### src/rtl/alu_pkg.sv
// Shared encodings for the ALU issue stage: ALU control codes, MIPS opcode/funct
// constants and the registered issue payload.
package alu_pkg;

  localparam int unsigned XLEN    = 32;
  localparam int unsigned CTRL_W  = 4;
  localparam int unsigned REG_W   = 5;
  localparam int unsigned OPC_W   = 6;
  localparam int unsigned IMM_W   = 16;

  typedef enum logic [CTRL_W-1:0] {
    ALU_AND   = 4'b0000,
    ALU_OR    = 4'b0001,
    ALU_ADD   = 4'b0010,
    ALU_XOR   = 4'b0011,
    ALU_ORI   = 4'b0100,
    ALU_ADDIU = 4'b0101,
    ALU_SUB   = 4'b0110,
    ALU_ADDI  = 4'b0111,
    ALU_SLL   = 4'b1000,
    ALU_SLT   = 4'b1001,
    ALU_LUI   = 4'b1111
  } alu_ctrl_e;

  localparam logic [OPC_W-1:0] OP_RTYPE = 6'b000000;
  localparam logic [OPC_W-1:0] OP_BEQ   = 6'b000100;
  localparam logic [OPC_W-1:0] OP_ADDI  = 6'b001000;
  localparam logic [OPC_W-1:0] OP_ADDIU = 6'b001001;
  localparam logic [OPC_W-1:0] OP_ORI   = 6'b001101;
  localparam logic [OPC_W-1:0] OP_LUI   = 6'b001111;
  localparam logic [OPC_W-1:0] OP_LW    = 6'b100011;
  localparam logic [OPC_W-1:0] OP_SW    = 6'b101011;

  localparam logic [OPC_W-1:0] FN_SLL  = 6'b000000;
  localparam logic [OPC_W-1:0] FN_ADD  = 6'b100000;
  localparam logic [OPC_W-1:0] FN_ADDU = 6'b100001;
  localparam logic [OPC_W-1:0] FN_SUB  = 6'b100010;
  localparam logic [OPC_W-1:0] FN_AND  = 6'b100100;
  localparam logic [OPC_W-1:0] FN_OR   = 6'b100101;
  localparam logic [OPC_W-1:0] FN_XOR  = 6'b100110;
  localparam logic [OPC_W-1:0] FN_SLT  = 6'b101010;

  typedef struct packed {
    logic             valid;
    alu_ctrl_e        alu_ctrl;
    logic [XLEN-1:0]  alu_a;
    logic [XLEN-1:0]  alu_b;
    logic [REG_W-1:0] shamt;
    logic             reg_write;
    logic [REG_W-1:0] dst_reg;
    logic             illegal;
  } issue_t;

  localparam issue_t ISSUE_BUBBLE = '0;

endpackage

### src/rtl/alu_decode.sv
// Combinational MIPS decode: instruction word plus operand values to an issue payload.
// Undecodable words produce a valid bubble flagged illegal.
module alu_decode
  import alu_pkg::*;
(
  input  logic [XLEN-1:0] instr,
  input  logic [XLEN-1:0] rs_data,
  input  logic [XLEN-1:0] rt_data,
  output issue_t          issue_c
);

  logic [OPC_W-1:0] opcode;
  logic [OPC_W-1:0] funct;
  logic [REG_W-1:0] rt_idx;
  logic [REG_W-1:0] rd_idx;
  logic [XLEN-1:0]  imm_sext;
  logic [XLEN-1:0]  imm_zext;
  logic             unused_rs_idx;

  assign opcode   = instr[31:26];
  assign funct    = instr[5:0];
  assign rt_idx   = instr[20:16];
  assign rd_idx   = instr[15:11];
  assign imm_sext = {{(XLEN-IMM_W){instr[15]}}, instr[15:0]};
  assign imm_zext = {{(XLEN-IMM_W){1'b0}}, instr[15:0]};
  // rs arrives already resolved as rs_data; its index is not needed here
  assign unused_rs_idx = ^instr[25:21];

  alu_ctrl_e        ctrl;
  logic [XLEN-1:0]  a_val;
  logic [XLEN-1:0]  b_val;
  logic [REG_W-1:0] dst;
  logic             wr;
  logic             legal;

  always_comb begin
    ctrl  = ALU_AND;
    a_val = rs_data;
    b_val = rt_data;
    dst   = rd_idx;
    wr    = 1'b0;
    legal = 1'b1;
    case (opcode)
      OP_RTYPE: begin
        wr = 1'b1;
        case (funct)
          FN_ADD, FN_ADDU: ctrl = ALU_ADD;
          FN_SUB:          ctrl = ALU_SUB;
          FN_AND:          ctrl = ALU_AND;
          FN_OR:           ctrl = ALU_OR;
          FN_XOR:          ctrl = ALU_XOR;
          FN_SLT:          ctrl = ALU_SLT;
          FN_SLL: begin
            ctrl  = ALU_SLL;
            a_val = rt_data;
            b_val = '0;
          end
          default: legal = 1'b0;
        endcase
      end
      OP_ADDI:  begin ctrl = ALU_ADDI;  b_val = imm_sext; dst = rt_idx; wr = 1'b1; end
      OP_ADDIU: begin ctrl = ALU_ADDIU; b_val = imm_sext; dst = rt_idx; wr = 1'b1; end
      OP_ORI:   begin ctrl = ALU_ORI;   b_val = imm_zext; dst = rt_idx; wr = 1'b1; end
      OP_LUI:   begin ctrl = ALU_LUI;   b_val = imm_zext; dst = rt_idx; wr = 1'b1; end
      OP_LW:    begin ctrl = ALU_ADD;   b_val = imm_sext; dst = rt_idx; wr = 1'b1; end
      OP_SW:    begin ctrl = ALU_ADD;   b_val = imm_sext; dst = rt_idx; end
      OP_BEQ:   begin ctrl = ALU_SUB;   b_val = rt_data;  dst = rt_idx; end
      default:  legal = 1'b0;
    endcase

    issue_c       = ISSUE_BUBBLE;
    issue_c.valid = 1'b1;
    if (legal) begin
      issue_c.alu_ctrl  = ctrl;
      issue_c.alu_a     = a_val;
      issue_c.alu_b     = b_val;
      issue_c.shamt     = instr[10:6];
      issue_c.dst_reg   = dst;
      // $0 is hardwired, so a write to it is never a real write-back
      issue_c.reg_write = wr && (dst != '0);
    end else begin
      issue_c.illegal = 1'b1;
    end
  end

endmodule

### src/rtl/alu_issue_stage.sv
// ID/EX issue register: decodes one instruction per cycle and holds the result in flops,
// with reset > flush > stall > new-instruction priority.
module alu_issue_stage
  import alu_pkg::*;
(
  input  logic                  clk,
  input  logic                  rst,
  input  logic                  in_valid,
  input  logic [XLEN-1:0]       instr,
  input  logic [XLEN-1:0]       rs_data,
  input  logic [XLEN-1:0]       rt_data,
  input  logic                  stall,
  input  logic                  flush,
  output logic                  out_valid,
  output logic [CTRL_W-1:0]     alu_ctrl,
  output logic [XLEN-1:0]       alu_a,
  output logic [XLEN-1:0]       alu_b,
  output logic [REG_W-1:0]      shamt,
  output logic                  reg_write,
  output logic [REG_W-1:0]      dst_reg,
  output logic                  illegal
);

  issue_t dec_c;
  issue_t issue_d;
  issue_t issue_q;

  alu_decode u_decode (
    .instr   (instr),
    .rs_data (rs_data),
    .rt_data (rt_data),
    .issue_c (dec_c)
  );

  always_comb begin
    issue_d = issue_q;
    if (flush) begin
      issue_d = ISSUE_BUBBLE;
    end else if (stall) begin
      issue_d = issue_q;
    end else if (in_valid) begin
      issue_d = dec_c;
    end else begin
      issue_d = ISSUE_BUBBLE;
    end
  end

  always_ff @(posedge clk) begin
    if (rst) begin
      issue_q <= ISSUE_BUBBLE;
    end else begin
      issue_q <= issue_d;
    end
  end

  assign out_valid = issue_q.valid;
  assign alu_ctrl  = issue_q.alu_ctrl;
  assign alu_a     = issue_q.alu_a;
  assign alu_b     = issue_q.alu_b;
  assign shamt     = issue_q.shamt;
  assign reg_write = issue_q.reg_write;
  assign dst_reg   = issue_q.dst_reg;
  assign illegal   = issue_q.illegal;

endmodule

### config.mk
export PLATFORM = asap7
export DESIGN_NAME = alu_issue_stage
export DESIGN_NICKNAME = d
export VERILOG_FILES = /design/src/rtl/alu_pkg.sv /design/src/rtl/alu_decode.sv /design/src/rtl/alu_issue_stage.sv
export SDC_FILE = /design/constraint.sdc
export NUM_CORES = 1
export LEC_CHECK = 0
export BUFFER_PORTS_ARGS = -buffer_cell BUFx2_ASAP7_75t_R
export CAP_MARGIN = 20
export CORE_UTILIZATION = 40
export CORNER = WC
export DETAILED_ROUTE_END_ITERATION = 8
export PLACE_DENSITY = 0.74
export SYNTH_ARGS = -nofsm -noshare
export SYNTH_HDL_FRONTEND = slang
export SYNTH_SLANG_ARGS = --single-unit
### constraint.sdc
# times in ps, capacitances in fF
create_clock -name clk -period 447 [get_ports clk]
set_input_delay 67.05 -clock clk [delete_from_list [all_inputs] [get_ports clk]]
set_output_delay 67.05 -clock clk [all_outputs]
set_load 2 [all_outputs]
==> flow_summary.json, run 1 <==
{
  "grt_util_all_layers_pct": 9.740,
  "post-cts-setup-buffer-count": 0,
  "pwr-share-clk_pct": 32.3,
  "combinational_share_of_power_pct": 16.0,
  "clk-insertion-delay-late_ps": 92,
  "postSynthRegisterBits": 81,
  "synthesis.area_um2": 69.42,
  "layout.cells.non_filler": 885,
  "final_cell_mix": "BUFx2_ASAP7_75t_R (197), AND2x2_ASAP7_75t_R (109), INVx1_ASAP7_75t_R (99)",
  "dr_total_vias": 6080,
  "p_leak_nw": 1306,
  "core_region_area_um2": 170.1,
  "power.switching_fraction_pct": 25.27,
  "placement.cell_area_um2": 84.32,
  "seq_power_share_pct": 51.8,
  "grt_first_pass_wirelength_um": 2825,
  "synth_sequential_area_ratio_pct": 34.03,
  "place.gp.congestion": 0.5928,
  "cp.arrival_ps": 436,
  "design.portCount": 182,
  "route.detailed.drc": 0,
  "synthesis.nets": 718,
  "power_density_mw_per_mm2": 3809,
  "final_period_minus_worst_setup_slack_ps": 363.5,
  "fmax_mhz": 2751,
  "drv_slew": 0,
  "grt_setup_unrepaired": "false",
  "final-hold-violation-count": 0,
  "floorplan.die.height_um": 15.17,
  "syn_avg_cell_area_um2": 0.1125,
  "setup_viol_count_final": 0,
  "critical_path.max_fanout": 17,
  "worst_clock_skew_ps": 0,
  "critPathCaptureType": "flop",
  "n_fill_cell": 969,
  "outcome": "finished, final reports clean",
  "dr.first_iter.drc_count": 187,
  "tritoncts.num_buffers": 9,
  "ys_types": 28,
  "port_buffers": 176,
  "max_root_sink_buffers": 2,
  "holdBufCountCts": 0,
  "min_period_over_period_pct": 81.33,
  "gr-usage-m3_pct": 16.77,
  "p_sw_mw": 0.08273,
  "final_ant_viol_nets": 0,
  "wl_per_cell_um": 2.092,
  "die_area_um2": 230.2,
  "h-tree-depth": 3,
  "synth_area_leaders": "DFFHQNx1_ASAP7_75t_R (34%), AND2x2_ASAP7_75t_R (14%), AND3x1_ASAP7_75t_R (8.8%)",
  "detail_route.wirelength_um": 1851,
  "vias_per_cell": 6.870,
  "cts.repair.resized": 0,
  "max_cap_viol_count": 0,
  "crit_type": "input pin to flop",
  "clock-root-buffer": "BUFx4_ASAP7_75t_R",
  "grt_util_m2_pct": 22.98,
  "drt_pre_antenna_iters": 4,
  "path_clk_slew_ps": 37,
  "min-delay-path-class": "input pin to flop",
  "first_global_vias": 5624,
  "worstPathRequired_ps": 519,
  "die_x_um": 15.17,
  "synth_top_cell_by_area": "DFFHQNx1_ASAP7_75t_R",
  "synthesis.instances": 617,
  "rows": 48,
  "ys.warnings.count": 1,
  "starting_density_of_the_core_pct": 40.82,
  "critical_path.startpoint_type": "input pin",
  "total_clock_sinks": 81,
  "finish.net_count": 886,
  "final_common_cell": "BUFx2_ASAP7_75t_R",
  "share_of_final_layout_standard_cells_stronger_than_drive_strength_1_pct": 54.37,
  "detailed_place_hpwl_um": 1383,
  "peak_supply_drop_mv": 1.240,
  "placed_cells": 870,
  "syn2layout_area_growth_pct": 23.86,
  "antenna_cells_inserted": 0,
  "p_int_mw": 0.2434,
  "groute.layer.m4.usage_pct": 3.226,
  "design_area_um2": 85.98,
  "grt_overflow": 0,
  "timing.slew.headroom_pct": 35.64,
  "busiest_layer": "M2",
  "tritoncts": "done",
  "worst_pin_slew_ps": 206.0,
  "top_area_cell_type_share_of_the_netlist_area_pct": 34.03,
  "grt_max_degree": 81
}
metal layers:
metal  wire (um)  vias to the layer above
M3           777                      422
M1             -                     2433
M7             0                        -
M4           199                      119
M2           730                     3106
M5           143                        0
M6             0                        0
kinds of logic (layout without fill, tap and decap cells):
group	count (synthesis)	count (layout)	share of synthesized area, %
and+or+nand+nor	206	206	26.34
AOI/OAI and AO/OA	173	173	26.78
buffers and inverters	156	328	12.62
DFF	81	81	34.03
xor gates and xnor gates	1	1	0.2310
final timing paths:
| check | start | endpoint | slack [ps] | depth (start not counted) |
|---|---|---|---|---|
| max | instr[28] | alu_a[18] | 83 | 8 |
| min | instr[9] | shamt[3] | 33 | 3 |
| max reg2reg | shamt[3] | shamt[3] | 257 | 3 |
| min reg2reg | illegal | illegal | 103 | 2 |
final cells by class:
class | instances | area [um2] | share of cell area (%)
well taps | 96 | 2.799 | 3.256
multi-input cells | 380 | 37.22 | 43.29
flip-flops and latches | 81 | 23.62 | 27.47
clock buffers | 14 | 1.589 | 1.848
inverters | 100 | 4.389 | 5.104
repair buffers | 213 | 16.29 | 18.94
clock inverters | 1 | 0.07290 | 0.08479
cells in the mapped netlist:
library cell and number:
AND2x2_ASAP7_75t_R 109, INVx1_ASAP7_75t_R 100, DFFHQNx1_ASAP7_75t_R 81, AND3x1_ASAP7_75t_R 70, BUFx2_ASAP7_75t_R 51, AO32x1_ASAP7_75t_R 43
OA21x2_ASAP7_75t_R 43, OA211x2_ASAP7_75t_R 41, AO21x1_ASAP7_75t_R 40, NOR2x1_ASAP7_75t_R 10, BUFx6f_ASAP7_75t_R 4, NAND2x1_ASAP7_75t_R 4
AND4x1_ASAP7_75t_R 3, AND5x1_ASAP7_75t_R 3, OR3x1_ASAP7_75t_R 2, AND2x4_ASAP7_75t_R 1, AND4x2_ASAP7_75t_R 1, AO221x1_ASAP7_75t_R 1
AO22x1_ASAP7_75t_R 1, AOI22x1_ASAP7_75t_R 1, BUFx3_ASAP7_75t_R 1, OA31x2_ASAP7_75t_R 1, OAI21x1_ASAP7_75t_R 1, OAI22x1_ASAP7_75t_R 1
OR2x2_ASAP7_75t_R 1, OR4x1_ASAP7_75t_R 1, OR5x1_ASAP7_75t_R 1, XOR2x2_ASAP7_75t_R 1
metrics by stage:
step | TNS [ps] | utilization, % | power, mW | setup slack [ps] | hold WS (ps)
finish | 0 | 50.56 | 0.3275 | 83.45 | 33.49
global route | 0 | 50.56 | 0.3374 | 71.57 | 25.87
CTS | 0 | 50.56 | 0.3294 | 88.51 | 30.10
detailed placement | -188.5 | 49.58 | 0.2287 | -14.16 | 101.9
global placement | -222.2 | 49.58 | 0.2287 | -12.80 | 101.0
floorplan | 0 | - | 0.2084 | 4.083 | 99.21
power groups by stage:
stage	combinational (mW)	clock, mW	sequential (mW)
final	0.0523	0.106	0.170
after global placement	0.0521	0	0.177
after floorplan	0.0318	0	0.177
after global routing	0.0548	0.113	0.169
after CTS	0.0523	0.108	0.169
after detailed placement	0.0522	0	0.177
critical path: stages:
cell	delay, ps
BUFx2_ASAP7_75t_R	37
INVx1_ASAP7_75t_R	32
AND4x1_ASAP7_75t_R	71
BUFx2_ASAP7_75t_R	75
AND3x1_ASAP7_75t_R	56
AO21x1_ASAP7_75t_R	26
AO32x1_ASAP7_75t_R	35
AND2x2_ASAP7_75t_R	31
No activity file was read; power rests on OpenSTA's default activity.
==> inputs of run 2 (changes only) <==
- PLACE_DENSITY: 0.74 -> 0.71
- clock period: 447 -> 365 ps (I/O delays scaled with it)
==> flow_summary.json, run 2 (synthesis results as in run 1) <==
{
  "outcome": "finished, final reports clean",
  "final_cell_mix": "BUFx2_ASAP7_75t_R (209), AND2x2_ASAP7_75t_R (109), INVx1_ASAP7_75t_R (98)",
  "n_fill_cell": 936,
  "setup.worst_path.end": "alu_ctrl[2]",
  "final_ant_viol_nets": 0,
  "total_clock_sinks": 81,
  "multiInputGateArea_um2": 37.28,
  "detail_route.wirelength_um": 1871,
  "place.gp.congestion": 0.6104,
  "final_common_cell": "BUFx2_ASAP7_75t_R",
  "p_sw_mw": 0.09793,
  "syn2layout_area_growth_pct": 25.79,
  "holdBufCountCts": 0,
  "p_int_mw": 0.2883,
  "final-hold-violation-count": 0,
  "critPathCaptureType": "flop",
  "post-cts-setup-buffer-count": 0,
  "worst_r2r_path_depth": 3,
  "grt_setup_unrepaired": "false",
  "area.sequential_um2": 23.62,
  "clock-root-buffer": "BUFx4_ASAP7_75t_R",
  "max_root_sink_buffers": 2,
  "core_region_area_um2": 170.1,
  "design.portCount": 182,
  "die_x_um": 15.17,
  "fmax_mhz": 2861,
  "detail_route.wirelength.m2_um": 695,
  "worst_clock_skew_ps": 0,
  "cp.arrival_ps": 420,
  "setup_viol_count_final": 0,
  "path_clk_slew_ps": 35,
  "critical_path.startpoint": "instr[27]",
  "placed_cells": 887,
  "vias_per_cell": 6.989,
  "wl_m4_um": 220,
  "p_leak_nw": 1341,
  "drv_slew": 0,
  "peak_supply_drop_mv": 1.394,
  "cts.repair.resized": 0,
  "dr.first_iter.drc_count": 171,
  "rr_endpoint": "alu_a[12]",
  "starting_density_of_the_core_pct": 40.82,
  "critical_path.startpoint_type": "input pin",
  "pwr-share-clk_pct": 29.3,
  "m3RoutedLength_um": 829,
  "layout.cells.non_filler": 900,
  "worstPathRequired_ps": 436,
  "wl_per_cell_um": 2.079,
  "die_area_um2": 230.2,
  "antenna_cells_inserted": 0,
  "power_density_mw_per_mm2": 4439,
  "tritoncts.num_buffers": 9,
  "grt_util_all_layers_pct": 9.954,
  "clk-insertion-delay-late_ps": 92,
  "detailed_place_hpwl_um": 1455,
  "worst-r2r-setup-slack_ps": 174,
  "min_period_over_period_pct": 95.77,
  "drt_pre_antenna_iters": 4,
  "power.switching_fraction_pct": 25.27,
  "timing.slew.headroom_pct": 45.60,
  "final_core_util_pct": 51.35,
  "share_of_final_layout_standard_cells_stronger_than_drive_strength_1_pct": 55.47,
  "max_cap_viol_count": 0,
  "combinational_share_of_power_pct": 17.1,
  "grt_max_degree": 81,
  "seq_power_share_pct": 53.6,
  "first_global_vias": 6010,
  "floorplan.die.height_um": 15.17,
  "dr_total_vias": 6290,
  "route.detailed.drc": 0,
  "port_buffers": 176,
  "worst_pin_slew_ps": 174.1,
  "tritoncts": "done",
  "rows": 48,
  "finish.net_count": 903,
  "min-delay-path-class": "input pin to flop",
  "finalHoldWorstSlack_ps": 22.85,
  "grt_first_pass_wirelength_um": 2912,
  "grt_overflow": 0,
  "rr_startpoint": "alu_a[12]",
  "critical_path.max_fanout": 18,
  "final_period_minus_worst_setup_slack_ps": 349.5,
  "crit_type": "input pin to flop",
  "h-tree-depth": 3
}
==> run 2: worst max-delay path: stages <==
cell,delay [ps]
BUFx2_ASAP7_75t_R,35
NOR2x1_ASAP7_75t_R,37
AND4x1_ASAP7_75t_R,68
BUFx3_ASAP7_75t_R,63
AND5x1_ASAP7_75t_R,69
OR2x2_ASAP7_75t_R,29
AO22x1_ASAP7_75t_R,31
AND2x2_ASAP7_75t_R,30
==> run 2: layout make-up <==
type | instances | share of cell area (%)
sequential | 81 | 27.05
tap | 96 | 3.206
timing repair buffer | 230 | 20.47
clock buffer | 13 | 1.536
inverter | 100 | 5.043
multi-input combinational | 380 | 42.69
==> run 2: metal layers <==
layer,global-route usage [%],share of wire (%),up-vias
M1,-,-,2465
M2,22.35,37,3197
M3,18.73,44,502
M4,3.364,12,126
M5,4.399,6.7,0
M6,0,0,0
M7,0,0,-
==> run 2: how the worst min path moves through the flow <==
| stage | start | to | slack (ps) | cells after the start |
|---|---|---|---|---|
| after global placement | illegal | illegal | 103 | 2 |
| after global routing | instr[9] | shamt[3] | 15 | 3 |
| final | instr[8] | shamt[2] | 23 | 3 |
| after CTS | instr[9] | shamt[3] | 19 | 3 |
| after floorplan | instr[6] | shamt[0] | 96 | 2 |
| after detailed placement | alu_ctrl[1] | alu_ctrl[1] | 103 | 2 |
==> run 2: per-stage QoR <==
| step | setup TNS [ps] | power [mW] | instance area [um2] | setup WS [ps] |
|---|---|---|---|---|
| floorplan | -2354 | 0.2559 | 70.41 | -57.26 |
| global placement | -5136 | 0.2815 | 85.98 | -75.96 |
| detailed placement | -5401 | 0.2821 | 85.98 | -79.22 |
| CTS | 0 | 0.3888 | 87.32 | 22.98 |
| global route | 0 | 0.3985 | 87.32 | 17.28 |
| finish | 0 | 0.3876 | 87.32 | 15.45 |
==> run 2: power by group through the flow <==
stage          Combinational, mW  Sequential, mW  Clock (mW)
4_1_cts                   0.0661           0.208       0.115
2_1_floorplan             0.0397           0.216           0
3_5_place_dp              0.0660           0.216           0
6_report                  0.0664           0.208       0.113
3_3_place_gp              0.0653           0.216           0
5_1_grt                   0.0693           0.208       0.122
==> inputs of run 3 (changes only) <==
- CORE_ASPECT_RATIO: not set -> 0.7
- GPL_TIMING_DRIVEN: not set -> 0
==> flow_summary.json, run 3 (synthesis results as in run 1) <==
{
  "outcome": "finished, final reports clean",
  "place_worst_setup_slack_ps": -121.7,
  "share_of_final_layout_standard_cells_stronger_than_drive_strength_1_pct": 56.10,
  "finish.net_count": 907,
  "fmax_mhz": 2746,
  "critPathCaptureType": "flop",
  "placement.cell_area_um2": 85.42,
  "final_cell_mix": "BUFx2_ASAP7_75t_R (214), AND2x2_ASAP7_75t_R (108), INVx1_ASAP7_75t_R (96)",
  "design.portCount": 182,
  "floorplan.die.height_um": 13.02,
  "first_global_vias": 5702,
  "timing.slew.headroom_pct": 70.85,
  "n_fill_cell": 972,
  "rr_startpoint": "alu_a[20]",
  "worstPathRequired_ps": 456,
  "dr_total_vias": 6366,
  "route.detailed.drc": 0,
  "critical_path.max_fanout": 10,
  "total_clock_sinks": 81,
  "max_cap_viol_count": 0,
  "rows": 40,
  "detail_route.wirelength.m2_um": 835,
  "starting_density_of_the_core_pct": 40.90,
  "antenna_cells_inserted": 0,
  "grt_util_all_layers_pct": 10.42,
  "cp.arrival_ps": 455,
  "setup_viol_count_final": 0,
  "clock-root-buffer": "BUFx4_ASAP7_75t_R",
  "final.setup.tns_ps": 0,
  "p_leak_nw": 1379,
  "peak_supply_drop_mv": 2.471,
  "finalWorstSetupSlack_ps": 0.8561,
  "min-delay-start": "instr[6]",
  "path_clk_slew_ps": 36,
  "max_root_sink_buffers": 2,
  "dr.first_iter.drc_count": 160,
  "die_x_um": 17.75,
  "port_buffers": 174,
  "tritoncts": "done",
  "tritoncts.num_buffers": 9,
  "place.gp.congestion": 0.5690,
  "wl_per_cell_um": 2.275,
  "power_density_mw_per_mm2": 4954,
  "grt_max_degree": 14,
  "worst_clock_skew_ps": 0,
  "vias_per_cell": 7.145,
  "final-hold-violation-count": 0,
  "final_common_cell": "BUFx2_ASAP7_75t_R",
  "grt_overflow": 0,
  "hold_depth": 3,
  "detailed_place_hpwl_um": 1607,
  "wl_m4_um": 348,
  "h-tree-depth": 3,
  "final_period_minus_worst_setup_slack_ps": 364.1,
  "die_area_um2": 231.1,
  "critical_path.startpoint_type": "input pin",
  "detail_route.wirelength_um": 2027,
  "critical_path.startpoint": "instr[26]",
  "min_period_over_period_pct": 99.77,
  "crit_type": "input pin to flop",
  "m3RoutedLength_um": 742,
  "final_ant_viol_nets": 0,
  "clk-insertion-delay-late_ps": 95,
  "syn2layout_area_growth_pct": 27.05,
  "final_core_util_pct": 51.97,
  "worst_r2r_path_depth": 3,
  "drv_slew": 0,
  "worst_pin_slew_ps": 93.29,
  "min-delay-path-class": "input pin to flop",
  "core_region_area_um2": 169.7,
  "design_area_um2": 88.19,
  "grt_first_pass_wirelength_um": 3002,
  "drt_pre_antenna_iters": 4
}
-- run 3: cell types whose count changed in the layout (fill, tap and decap cells not counted), moves of 2 or more --
cell / previous run / this run
BUFx24_ASAP7_75t_R: 0 / 2
INVx1_ASAP7_75t_R: 98 / 96
INVx2_ASAP7_75t_R: 2 / 4
BUFx6f_ASAP7_75t_R: 13 / 11
BUFx2_ASAP7_75t_R: 209 / 214
INVx3_ASAP7_75t_R: 0 / 2
-- run 3: path summary, 6_finish.rpt --
| kind | to | slack (ps) |
|---|---|---|
| min | shamt[0] | 25 |
| max | alu_b[28] | 0.9 |
| min reg2reg | illegal | 104 |
| max reg2reg | alu_a[20] | 176 |
-- run 3: critical path, cell delays in order --
cell                 delay, ps
BUFx3_ASAP7_75t_R           34
AND2x4_ASAP7_75t_R          34
OA211x2_ASAP7_75t_R         56
OR3x1_ASAP7_75t_R           52
AO32x1_ASAP7_75t_R          62
BUFx6f_ASAP7_75t_R          37
BUFx6f_ASAP7_75t_R          30
OA211x2_ASAP7_75t_R         54
OA21x2_ASAP7_75t_R          38
-- run 3: metal layers --
layer | share of wire [%] | vias to the layer above | global-route usage (%)
M7 | 0 | - | 0
M6 | 0 | 0 | 0
M4 | 17 | 103 | 5.307
M2 | 41 | 3222 | 27.12
M1 | - | 2476 | -
M5 | 5.0 | 0 | 2.952
M3 | 37 | 565 | 16.17
-- run 3: where the power goes --
part | total, mW | internal (mW) | switching (mW)
logic | 0.0669 | 0.0323 | 0.0334
clock network | 0.163 | 0.0893 | 0.0735
registers | 0.207 | 0.207 | 0.000273
-- run 3: area by class of cell --
type	instances	area [um2]	area share, %
multi-input combinational	380	37.38	42.39
sequential	81	23.62	26.78
clock buffer	14	2.100	2.381
clock inverter	2	0.1458	0.1653
timing repair buffer	178	13.01	14.75
tap	80	2.333	2.645
inverter	100	4.432	5.026
buffer	56	5.176	5.869
-- run 3: timing repair --
item | in CTS | in global routing
hold buffers | 0 | 0
cloned | 1 | 0
pin swaps | 4 | 3
resized for setup | 2 | 7
setup buffers | 1 | 2
endpoints found under the hold margin | 0 | 0
setup endpoints to repair | 23 | 28
-- run 3: per-stage QoR --
stage / total power, mW / cells / hold WS (ps)
finish: 0.4369 / 891 / 25.36
global route: 0.4483 / 891 / 20.72
CTS: 0.4370 / 889 / 23.38
detailed placement: 0.2817 / 871 / 104.0
global placement: 0.2815 / 871 / 102.0
floorplan: 0.2559 / 617 / 96.43
